===== src/rtl/mips_cpu_bus_arbiter.sv =====
// -----------------------------------------------------------------------------
// mips_cpu_bus_arbiter
//   Two-master / one-slave arbiter for the CPU's Avalon-style memory bus.
//   Master 0 is the instruction-fetch port, master 1 the load/store port; the
//   slave side drives the single RAM instance. Ownership is registered and held
//   until the slave completes the transfer. A sticky bus_error flag reports a
//   granted transfer that stays stalled for MAX_WAIT consecutive cycles.
//
// Parameters
//   ARB_MODE : 0 = round-robin on ties, 1 = fixed priority (m0 wins ties)
//   MAX_WAIT : stalled granted cycles before bus_error sets (0 = disabled)
//
// Ports
//   clk, reset                 : clock, asynchronous active-high reset
//   m0_* / m1_*                : master address/read/write/writedata/
//                                byteenable in, readdata/waitrequest out
//   s_*                        : slave address/read/write/writedata/
//                                byteenable out, readdata/waitrequest in
//   grant                      : one-hot owner (01 = m0, 10 = m1, 00 = idle)
//   bus_error                  : sticky timeout flag
// -----------------------------------------------------------------------------
module mips_cpu_bus_arbiter #(
  parameter int ARB_MODE = 0,
  parameter int MAX_WAIT = 1024
) (
  input  logic        clk,
  input  logic        reset,
  input  logic [31:0] m0_address,
  input  logic        m0_read,
  input  logic        m0_write,
  input  logic [31:0] m0_writedata,
  input  logic [3:0]  m0_byteenable,
  output logic [31:0] m0_readdata,
  output logic        m0_waitrequest,
  input  logic [31:0] m1_address,
  input  logic        m1_read,
  input  logic        m1_write,
  input  logic [31:0] m1_writedata,
  input  logic [3:0]  m1_byteenable,
  output logic [31:0] m1_readdata,
  output logic        m1_waitrequest,
  output logic [31:0] s_address,
  output logic        s_read,
  output logic        s_write,
  output logic [31:0] s_writedata,
  output logic [3:0]  s_byteenable,
  input  logic [31:0] s_readdata,
  input  logic        s_waitrequest,
  output logic [1:0]  grant,
  output logic        bus_error
);

  localparam int               CNT_W      = (MAX_WAIT > 32'sd0) ? $clog2(MAX_WAIT + 32'sd1) : 32'sd1;
  localparam logic [CNT_W-1:0] MAX_CNT    = CNT_W'(MAX_WAIT);
  localparam logic [CNT_W-1:0] CNT_ONE    = CNT_W'(32'sd1);
  localparam bit               TIMEOUT_EN = (MAX_WAIT > 32'sd0);
  localparam bit               FIXED_PRIO = (ARB_MODE == 32'sd1);
  localparam logic             LAST_M0    = 1'b0;
  localparam logic             LAST_M1    = 1'b1;

  // State encoding doubles as the one-hot grant vector.
  typedef enum logic [1:0] {
    ST_IDLE = 2'b00,
    ST_GNT0 = 2'b01,
    ST_GNT1 = 2'b10
  } state_t;

  state_t           state_r;
  state_t           state_nxt_s;
  logic             last_r;
  logic [CNT_W-1:0] cnt_r;
  logic [CNT_W-1:0] cnt_nxt_s;
  logic             bus_error_r;
  logic             req0_s;
  logic             req1_s;
  logic             done0_s;
  logic             done1_s;
  logic             stall_s;
  logic             timeout_hit_s;

  assign req0_s    = m0_read | m0_write;
  assign req1_s    = m1_read | m1_write;
  assign grant     = state_r;
  assign bus_error = bus_error_r;

  // Next-state selection, slave-side mux and master-side responses.
  always_comb begin
    state_nxt_s    = state_r;
    s_address      = 32'h0000_0000;
    s_read         = 1'b0;
    s_write        = 1'b0;
    s_writedata    = 32'h0000_0000;
    s_byteenable   = 4'b0000;
    m0_readdata    = 32'h0000_0000;
    m1_readdata    = 32'h0000_0000;
    m0_waitrequest = req0_s;
    m1_waitrequest = req1_s;
    done0_s        = 1'b0;
    done1_s        = 1'b0;
    case (state_r)
      ST_IDLE: begin
        if (req0_s && req1_s) begin
          // Round-robin hands the tie to whoever was not served last.
          if (FIXED_PRIO || (last_r == LAST_M1)) begin
            state_nxt_s = ST_GNT0;
          end else begin
            state_nxt_s = ST_GNT1;
          end
        end else if (req0_s) begin
          state_nxt_s = ST_GNT0;
        end else if (req1_s) begin
          state_nxt_s = ST_GNT1;
        end else begin
          state_nxt_s = ST_IDLE;
        end
      end
      ST_GNT0: begin
        s_address    = m0_address;
        s_read       = m0_read;
        s_write      = m0_write;
        s_writedata  = m0_writedata;
        s_byteenable = m0_byteenable;
        m0_readdata  = s_readdata;
        if (!req0_s) begin
          state_nxt_s = ST_IDLE;
        end else if (!s_waitrequest) begin
          done0_s        = 1'b1;
          m0_waitrequest = 1'b0;
          // Hand straight over to a waiting m1 so there is no idle bubble.
          state_nxt_s    = req1_s ? ST_GNT1 : ST_IDLE;
        end else begin
          state_nxt_s = ST_GNT0;
        end
      end
      ST_GNT1: begin
        s_address    = m1_address;
        s_read       = m1_read;
        s_write      = m1_write;
        s_writedata  = m1_writedata;
        s_byteenable = m1_byteenable;
        m1_readdata  = s_readdata;
        if (!req1_s) begin
          state_nxt_s = ST_IDLE;
        end else if (!s_waitrequest) begin
          done1_s        = 1'b1;
          m1_waitrequest = 1'b0;
          state_nxt_s    = req0_s ? ST_GNT0 : ST_IDLE;
        end else begin
          state_nxt_s = ST_GNT1;
        end
      end
      default: begin
        state_nxt_s = ST_IDLE;
      end
    endcase
  end

  // Stall counter next value; saturates at MAX_CNT instead of wrapping.
  always_comb begin
    stall_s       = (((state_r == ST_GNT0) && req0_s) ||
                     ((state_r == ST_GNT1) && req1_s)) && s_waitrequest;
    cnt_nxt_s     = {CNT_W{1'b0}};
    timeout_hit_s = 1'b0;
    if (stall_s) begin
      if (cnt_r != MAX_CNT) begin
        cnt_nxt_s = cnt_r + CNT_ONE;
      end else begin
        cnt_nxt_s = cnt_r;
      end
      timeout_hit_s = TIMEOUT_EN && (cnt_nxt_s == MAX_CNT);
    end else begin
      cnt_nxt_s     = {CNT_W{1'b0}};
      timeout_hit_s = 1'b0;
    end
  end

  // State, last-served, stall counter and sticky error registers.
  always_ff @(posedge clk or posedge reset) begin
    if (reset) begin
      state_r     <= ST_IDLE;
      last_r      <= LAST_M1;
      cnt_r       <= {CNT_W{1'b0}};
      bus_error_r <= 1'b0;
    end else begin
      state_r <= state_nxt_s;
      cnt_r   <= cnt_nxt_s;
      // An aborted (dropped) request leaves last_r untouched.
      if (done0_s) begin
        last_r <= LAST_M0;
      end else if (done1_s) begin
        last_r <= LAST_M1;
      end else begin
        last_r <= last_r;
      end
      if (timeout_hit_s) begin
        bus_error_r <= 1'b1;
      end else begin
        bus_error_r <= bus_error_r;
      end
    end
  end

endmodule


===== config.mk =====
export PLATFORM = asap7
export DESIGN_NAME = mips_cpu_bus_arbiter
export DESIGN_NICKNAME = d
export VERILOG_FILES = /design/src/rtl/mips_cpu_bus_arbiter.sv
export SDC_FILE = /design/constraint.sdc
export NUM_CORES = 1
export LEC_CHECK = 0
export ABC_AREA = 0
export BUFFER_PORTS_ARGS = -buffer_cell BUFx4_ASAP7_75t_R
export CAP_MARGIN = 15
export CORE_MARGIN = 1.2
export CORE_UTILIZATION = 34
export CORNER = BC
export CTS_CLUSTER_DIAMETER = 8
export DETAILED_ROUTE_END_ITERATION = 16
export PLACE_DENSITY = 0.84
export SLEW_MARGIN = 20
export SYNTH_ARGS = -nofsm -noshare
export SYNTH_HDL_FRONTEND = slang
export SYNTH_SLANG_ARGS = --single-unit

===== constraint.sdc =====
# times in ps, capacitances in fF
create_clock -name clk -period 255 [get_ports clk]
set_input_delay 51 -clock clk [delete_from_list [all_inputs] [get_ports clk]]
set_output_delay 51 -clock clk [all_outputs]
set_load 3 [all_outputs]

==> impl_results.md, run 1 <==
- Crit. End Element: output pin
- Effective utilization at floorplan: 35.7%
- Global router's overall resource usage: 13.9%
- Worst clock skew: 2.27 ps
- Global-route wire length before repair: 2350 um
- Clock-pin slew on the worst setup and hold paths: 20 ps
- I/O pin cnt: 314
- Setup crit start: grant[0]$_DFF_PP0_
- Sinks on the clock net: 15
- Final setup violating endpoints: 0
- Pin count of the biggest net entering global routing: 39
- Timing-limited maximum frequency: 4080 MHz
- Sum of net half-perimeters after detailed placement: 1440 um
- Power density over cell area: 27600 mW/mm^2
- Outcome: complete, no violations
- Layout filler cell count: 475
- Worst path required time: 204 ps
- Average instance area after synthesis: 0.116 sq um
- Minimum clock period: 245 ps
- Ordered cell list for the critical path: INVx1, AND2x2, BUFx3, AO22x1, BUFx4
- Dpl cell area: 62.3 sq um
- Area of the multi-input gates: 20.6 sq um
- Crit path kind: reg -> out
- Floorplan Core Area: 81.8 sq um
- Combined area of all synthesized cells: 29.2 sq um
- Final standard cell area without fillers: 62.9 sq um
- Total via count in the routed design: 4269
- Gpl congestion: 0.584
- Combined buffer and inverter count along the critical path: 3
- Leading cell type in the layout, fill and taps excluded: BUFx4
- Post-detailed-routing wire length: 1650 um
- Yosys warnings: 1
- Crit-path slowest cell: DFFASRHQNx1
- Delay of the slowest critical-path stage: 52 ps
- Simple-gate share of the synthesized area: 32.5%
- Post-synthesis sequential area ratio: 19.5%
- Area Growth Syn to Fin: 115%
- Horizontal die dimension: 11.7 um
- ANT nets after route: 0
- Clock tree buffer depth: 2
- Leakage Power: 39.5 nW
- Post-synthesis share of cell area spent on xor and xnor gates: 1.70%
- H-Tree Level Count: 1
- Instance count after placement with tap cells included: 624
- Flops & latches, synth: 15
- Combinational family with the most area after synthesis: compound AO/OA/AOI/OAI gates
- Residual DRC: 0
- TritonCTS clock tree: done
- Compound-Gate Fraction of Synth Area: 36.2%
- # rows: 33
- Synthesized netlist cell count: 252
- Count of max-cap constraint violations: 0
- Total Power Consumption: 1.74 mW
- Number of clock buffers inserted by TritonCTS: 3
- Mean number of vias per cell: 6.79
- Min Hold Slack: 37.5 ps
- Hold-fix buffers at CTS: 0
- Adder-cell share of the synthesized area: 0%
- Iteration-0 DRC count of the detailed router: 116
- Crit path max-delay family: buffers and inverters
- Count of placed standard cells in the final layout, fillers left out: 629
- Number of global-route vias before repair: 3980
- Full die area: 136 sq um
- Overflow left after global routing: 0
- Clock latency on the worst-skew pair: 32 ps
- Flip-flop and latch area: 5.69 sq um
- Fraction of layout cells with a size suffix above 1: 62.2%
- Setup repair after global routing missed its margin: false
- Number of distinct library cell variants in the gate-level netlist after synthesis: 25
- Ant. Diodes: 0
- Arr. time, crit path: 194 ps
- Slew at the pin closest to its max-slew limit: 91.4 ps
- Maximum VDD drop: 8.63 mV
- Rel. slew slack: 71.5%
- Total negative setup slack: 0 ps
- Cell chosen for the clock root: BUFx2
- Type of the most critical hold path: reg -> reg
- Final number of max-transition violations: 0
- Start point of the worst min-delay path: bus_error$_DFFE_PP0P_
- Final worst-path cycle share: 96.1%
- Total iterations of the first detailed-routing run: 4
- Number of endpoints with negative hold slack in the final report: 0
- Kind of start point of the critical path: flip-flop
- Routed length per placed instance: 2.63 um
- Max Fanout on Critical Path: 34
- Most frequent cells in the layout: 313 x BUFx4, 75 x AND3x1, 70 x AO22x1, 15 x DFFASRHQNx1, 15 x TIEHIx1
- DIE HEIGHT: 11.7 um
- IO Port Bufs: 313
- Critical R2R Launch: cnt_r[1]$_DFF_PP0_
- # nets final: 739
## state kept, by name, summed over array words and instances, names as in the netlist
register   flops
cnt_r         11
grant          2
last_r         1
bus_error      1
## stage by stage
stage               setup WS [ps]  util, %
finish                       9.84     76.9
global placement             44.2     76.2
floorplan                    48.5        -
detailed placement           42.5     76.2
global route                 3.15     76.9
CTS                          4.99     76.8
## cell usage after synthesis
| cell type | number | area, sq um |
|---|---|---|
| AND2x2 | 5 | 0.437 |
| AND3x1 | 75 | 6.56 |
| AND4x1 | 2 | 0.204 |
| AND5x1 | 1 | 0.117 |
| AO21x1 | 2 | 0.175 |
| AO221x1 | 1 | 0.146 |
| AO22x1 | 70 | 9.19 |
| AO32x1 | 1 | 0.117 |
| BUFx2 | 30 | 2.19 |
| BUFx6f | 1 | 0.146 |
| DFFASRHQNx1 | 15 | 5.69 |
| INVx1 | 13 | 0.569 |
| NAND2x1 | 10 | 0.875 |
| NAND3x1 | 1 | 0.160 |
| OA211x2 | 1 | 0.117 |
| OA21x2 | 6 | 0.612 |
| OAI21x1 | 2 | 0.233 |
| OR2x2 | 5 | 0.437 |
| OR3x1 | 4 | 0.350 |
| OR3x2 | 1 | 0.102 |
| OR4x2 | 1 | 0.117 |
| OR5x2 | 1 | 0.131 |
| TIEHIx1 | 1 | 0.0437 |
| XNOR2x1 | 1 | 0.175 |
| XOR2x2 | 2 | 0.321 |
## power by group
part / leakage, nW / internal [mW] / switching (mW) / total, mW
Sequential: 1.58 / 0.0774 / 0.0136 / 0.0911
Clock: 0.359 / 0.0422 / 0.0290 / 0.0712
Combinational: 37.6 / 0.818 / 0.755 / 1.57
Total: 39.5 / 0.937 / 0.798 / 1.74
## cells by family after synthesis
| kind of cell | Yosys count |
|---|---|
| xor+xnor | 3 |
| simple gates | 106 |
| buf+inv | 44 |
| compound gates | 83 |
| other cells | 1 |
| flops | 15 |
## what timing repair did
action	in CTS	in global routing
setup buffers	0	1
endpoints found under the setup margin	0	34
resized for setup	0	1
## cell type report
type | instances | area share, %
inverter | 13 | 0.904
clock buffer | 4 | 0.718
tie | 15 | 1.04
sequential | 15 | 9.04
timing repair buffer | 324 | 52.5
multi-input combinational | 192 | 32.7
tap | 66 | 3.06
## worst register-to-register path, stage delays in order (launching register included)
cell         delay [ps]
DFFASRHQNx1          57
OR5x2                51
OR3x1                30
XOR2x2               23
AO221x1              24
OAI21x1               9
## worst paths after layout
path | depth (start not counted) | end | slack [ps]
min in group asynchronous | 2 | cnt_r[4]$_DFF_PP0_ | 41
max | 5 | s_writedata[10] | 10
min | 1 | bus_error$_DFFE_PP0P_ | 38
min reg2reg | 1 | bus_error$_DFFE_PP0P_ | 38
max reg2reg | 5 | bus_error$_DFFE_PP0P_ | 48
max in group asynchronous | 2 | last_r$_DFFE_PP1P_ | 173
## layer usage
metal	wire [um]	GRT usage (%)
M7	0	0
M6	0	0
M5	223	9.56
M4	339	11.8
M3	628	22.8
M2	461	25.4
Note: power is estimated with default switching activity, not from simulation.
==> run 2: changes to the inputs <==
- PLACE_DENSITY: 0.84 -> 0.95
- SKIP_LAST_GASP: unset -> 1
==> run 2 against run 1 <==
  * Via count increased by 2.7%
  * Combinational power about the same
  * Fmax is essentially flat
  * Clock skew is 0.15 ps lower
  * Non-clock buffer count shrank 5
  * Core utilization down 0.77 points
  * Routed wire length is 5.8% higher
  * Die area is the same
  * Sequential share of layout area grew 0.091 points
  * Critical path type unchanged
  * Global-route usage up 0.57 points
  * Critical path depth stayed put
  * Clock power decreased by 32%
==> impl_results.md, run 2 (same netlist as run 1, synthesis figures left out) <==
- Outcome: complete, no violations
- Worst clock skew: 2.12 ps (-0.149 ps)
- Hold-fix buffers at CTS: 0 (unchanged)
- M4 wirelength from detailed routing: 440 um (+30%)
- Minimum setup slack after placement: 53.1 ps (+10.7 ps)
- Clock latency on the worst-skew pair: 32 ps (about the same)
- Area of the multi-input gates: 20.6 sq um (unchanged)
- Floorplan Core Area: 81.8 sq um (unchanged)
- Horizontal die dimension: 11.7 um (unchanged)
- # nets final: 734 (-0.68%)
- Kind of start point of the critical path: flip-flop
- Maximum VDD drop: 8.91 mV (+3.2%)
- Cell chosen for the clock root: BUFx2
- Global-route wire length before repair: 2390 um (+1.7%)
- Layout filler cell count: 442 (-6.9%)
- Setup repair after global routing missed its margin: false
- Endpoint of the worst hold-timing path: bus_error$_DFFE_PP0P_
- Mean number of vias per cell: 7.03 (+3.5%)
- Minimum clock period: 245 ps (-0.156 ps)
- Most frequent cells in the layout: 313 x BUFx4, 75 x AND3x1, 70 x AO22x1, 15 x DFFASRHQNx1, 15 x TIEHIx1
- Area Growth Syn to Fin: 113%
- IO Port Bufs: 313 (unchanged)
- TritonCTS clock tree: done
- Number of buffers added for setup after CTS: 0 (unchanged)
- I/O pin cnt: 314 (unchanged)
- Ant. Diodes: 0 (unchanged)
- Worst Hold Depth: 1 (unchanged)
- Pin count of the biggest net entering global routing: 73 (+87%)
- Final standard cell utilization of the core: 76.1% (-0.77 points)
- Crit-path slowest cell: DFFASRHQNx1
- Rel. slew slack: 70.5% (-0.93 points)
- Critical R2R Launch: cnt_r[0]$_DFF_PP0_
- Full die area: 136 sq um (unchanged)
- Crit path kind: reg -> out
- Top routing layer used: M5
- Arr. time, crit path: 194 ps (about the same)
- Total iterations of the first detailed-routing run: 4 (unchanged)
- Global router's overall resource usage: 14.4% (+0.57 points)
- Clock tree buffer depth: 2 (unchanged)
- Effective utilization at floorplan: 35.7% (unchanged)
- Residual DRC: 0 (unchanged)
- Leakage Power: 38.9 nW (-1.6%)
- Delay of the slowest critical-path stage: 47 ps (-4 ps)
- Timing-limited maximum frequency: 4080 MHz (about the same)
- Dpl cell area: 62.0 sq um (-0.56%)
- Post-detailed-routing wire length: 1750 um (+5.8%)
- Number of flip-flops under the largest register name: 11 (unchanged)
- Worst R2R End: bus_error$_DFFE_PP0P_
- Total negative setup slack: 0 ps (unchanged)
- Fraction of layout cells with a size suffix above 1: 61.8% (-0.34 points)
- Final setup violating endpoints: 0 (unchanged)
- Sum of net half-perimeters after detailed placement: 1500 um (+3.8%)
- Most flops, register: cnt_r
- Number of clock buffers inserted by TritonCTS: 3 (unchanged)
- Clock-pin slew on the worst setup and hold paths: 19 ps (about the same)
- Overflow left after global routing: 0 (unchanged)
- Number of global-route vias before repair: 3946 (-0.85%)
- Path depth of the worst reg2reg path: 5 (unchanged)
- Worst path required time: 204 ps (about the same)
- H-Tree Level Count: 1 (unchanged)
- Sinks on the clock net: 15 (unchanged)
- Final worst-path cycle share: 96.1% (about the same)
- Flip-flop and latch area: 5.69 sq um (unchanged)
- Count of max-cap constraint violations: 0 (unchanged)
- Power density over cell area: 27300 mW/mm^2 (-0.86%)
- PostCTS Resize Cnt: 0 (unchanged)
- Type of the most critical hold path: reg -> reg
- Total via count in the routed design: 4384 (+2.7%)
- Gpl congestion: 0.619 (+5.9%)
- Start point of the worst min-delay path: bus_error$_DFFE_PP0P_
- Wire length on M3: 637 um (+1.4%)
- # rows: 33 (unchanged)
- Slew at the pin closest to its max-slew limit: 94.3 ps (+2.97 ps)
- ANT nets after route: 0 (unchanged)
- Slack of the worst reg-to-reg path: 49 ps (about the same)
- Routed length per placed instance: 2.80 um (+6.7%)
- Ordered cell list for the critical path: INVx1, AND2x2, BUFx6f, AO22x1, BUFx4
- Total Power Consumption: 1.70 mW (-1.8%)
- DRT M2 WL: 478 um (+3.7%)
- Number of endpoints with negative hold slack in the final report: 0 (unchanged)
- Crit. End Element: output pin
- Max Fanout on Critical Path: 72 (+110%)
- Final standard cell area without fillers: 62.3 sq um (-1.0%)
- DIE HEIGHT: 11.7 um (unchanged)
- Iteration-0 DRC count of the detailed router: 131 (+13%)
- Final number of max-transition violations: 0 (unchanged)
- Leading cell type in the layout, fill and taps excluded: BUFx4
- Worst Slack Setup Final: 10.0 ps (+0.156 ps)
==> run 2: cell count changes in the layout (fill, tap and decap cells not counted) <==
cell	before	now
BUFx3	8	4
BUFx4f	1	0
BUFx2	3	4
BUFx12	1	0
==> run 2: how the worst max path moves through the flow <==
stage,slack [ps],cells after the start,start,to
6_report,10,5,grant[0]$_DFF_PP0_,s_writedata[14]
5_1_grt,6,5,grant[0]$_DFF_PP0_,s_writedata[3]
4_1_cts,16,5,grant[0]$_DFF_PP0_,s_writedata[17]
3_5_place_dp,53,5,cnt_r[0]$_DFF_PP0_,bus_error$_DFFE_PP0P_
3_3_place_gp,54,5,grant[0]$_DFF_PP0_,s_writedata[0]
2_1_floorplan,48,5,grant[1]$_DFF_PP0_,s_address[0]
==> run 2: power breakdown <==
part	internal (mW)	leakage (nW)	total, mW	switching [mW]
logic	0.802	37.1	1.56	0.762
clock network	0.0209	0.174	0.0482	0.0273
registers	0.0775	1.58	0.0908	0.0133
total	0.901	38.9	1.70	0.803
==> run 2: critical path, delay by kind of cell, from the launching register on <==
kind / cells / cell delay [ps]
flip-flops: 1 / 47
AO/OA/AOI/OAI: 1 / 28
AND/OR/NAND/NOR: 1 / 16
buffers and inverters: 3 / 58
==> run 2: layer usage <==
layer	global-route usage, %	up-vias
M6	0	0
M7	0	-
M4	15.2	174
M1	-	1557
M2	27.0	2132
M5	8.13	0
M3	22.4	521
==> run 2: area by class of cell <==
type | instances | share of cell area [%]
repair buffers | 319 | 52.3
tie cells | 15 | 1.05
multi-input cells | 192 | 33.0
well taps | 66 | 3.09
clock buffers | 4 | 0.468
inverters | 13 | 0.913
flip-flops and latches | 15 | 9.13
==> run 2: metrics by stage <==
| stage | std cells | hold slack [ps] |
|---|---|---|
| 2_1_floorplan | 266 | 35.9 |
| 3_3_place_gp | 620 | 38.0 |
| 3_5_place_dp | 620 | 38.1 |
| 4_1_cts | 624 | 38.1 |
| 5_1_grt | 624 | 40.8 |
| 6_report | 624 | 38.5 |
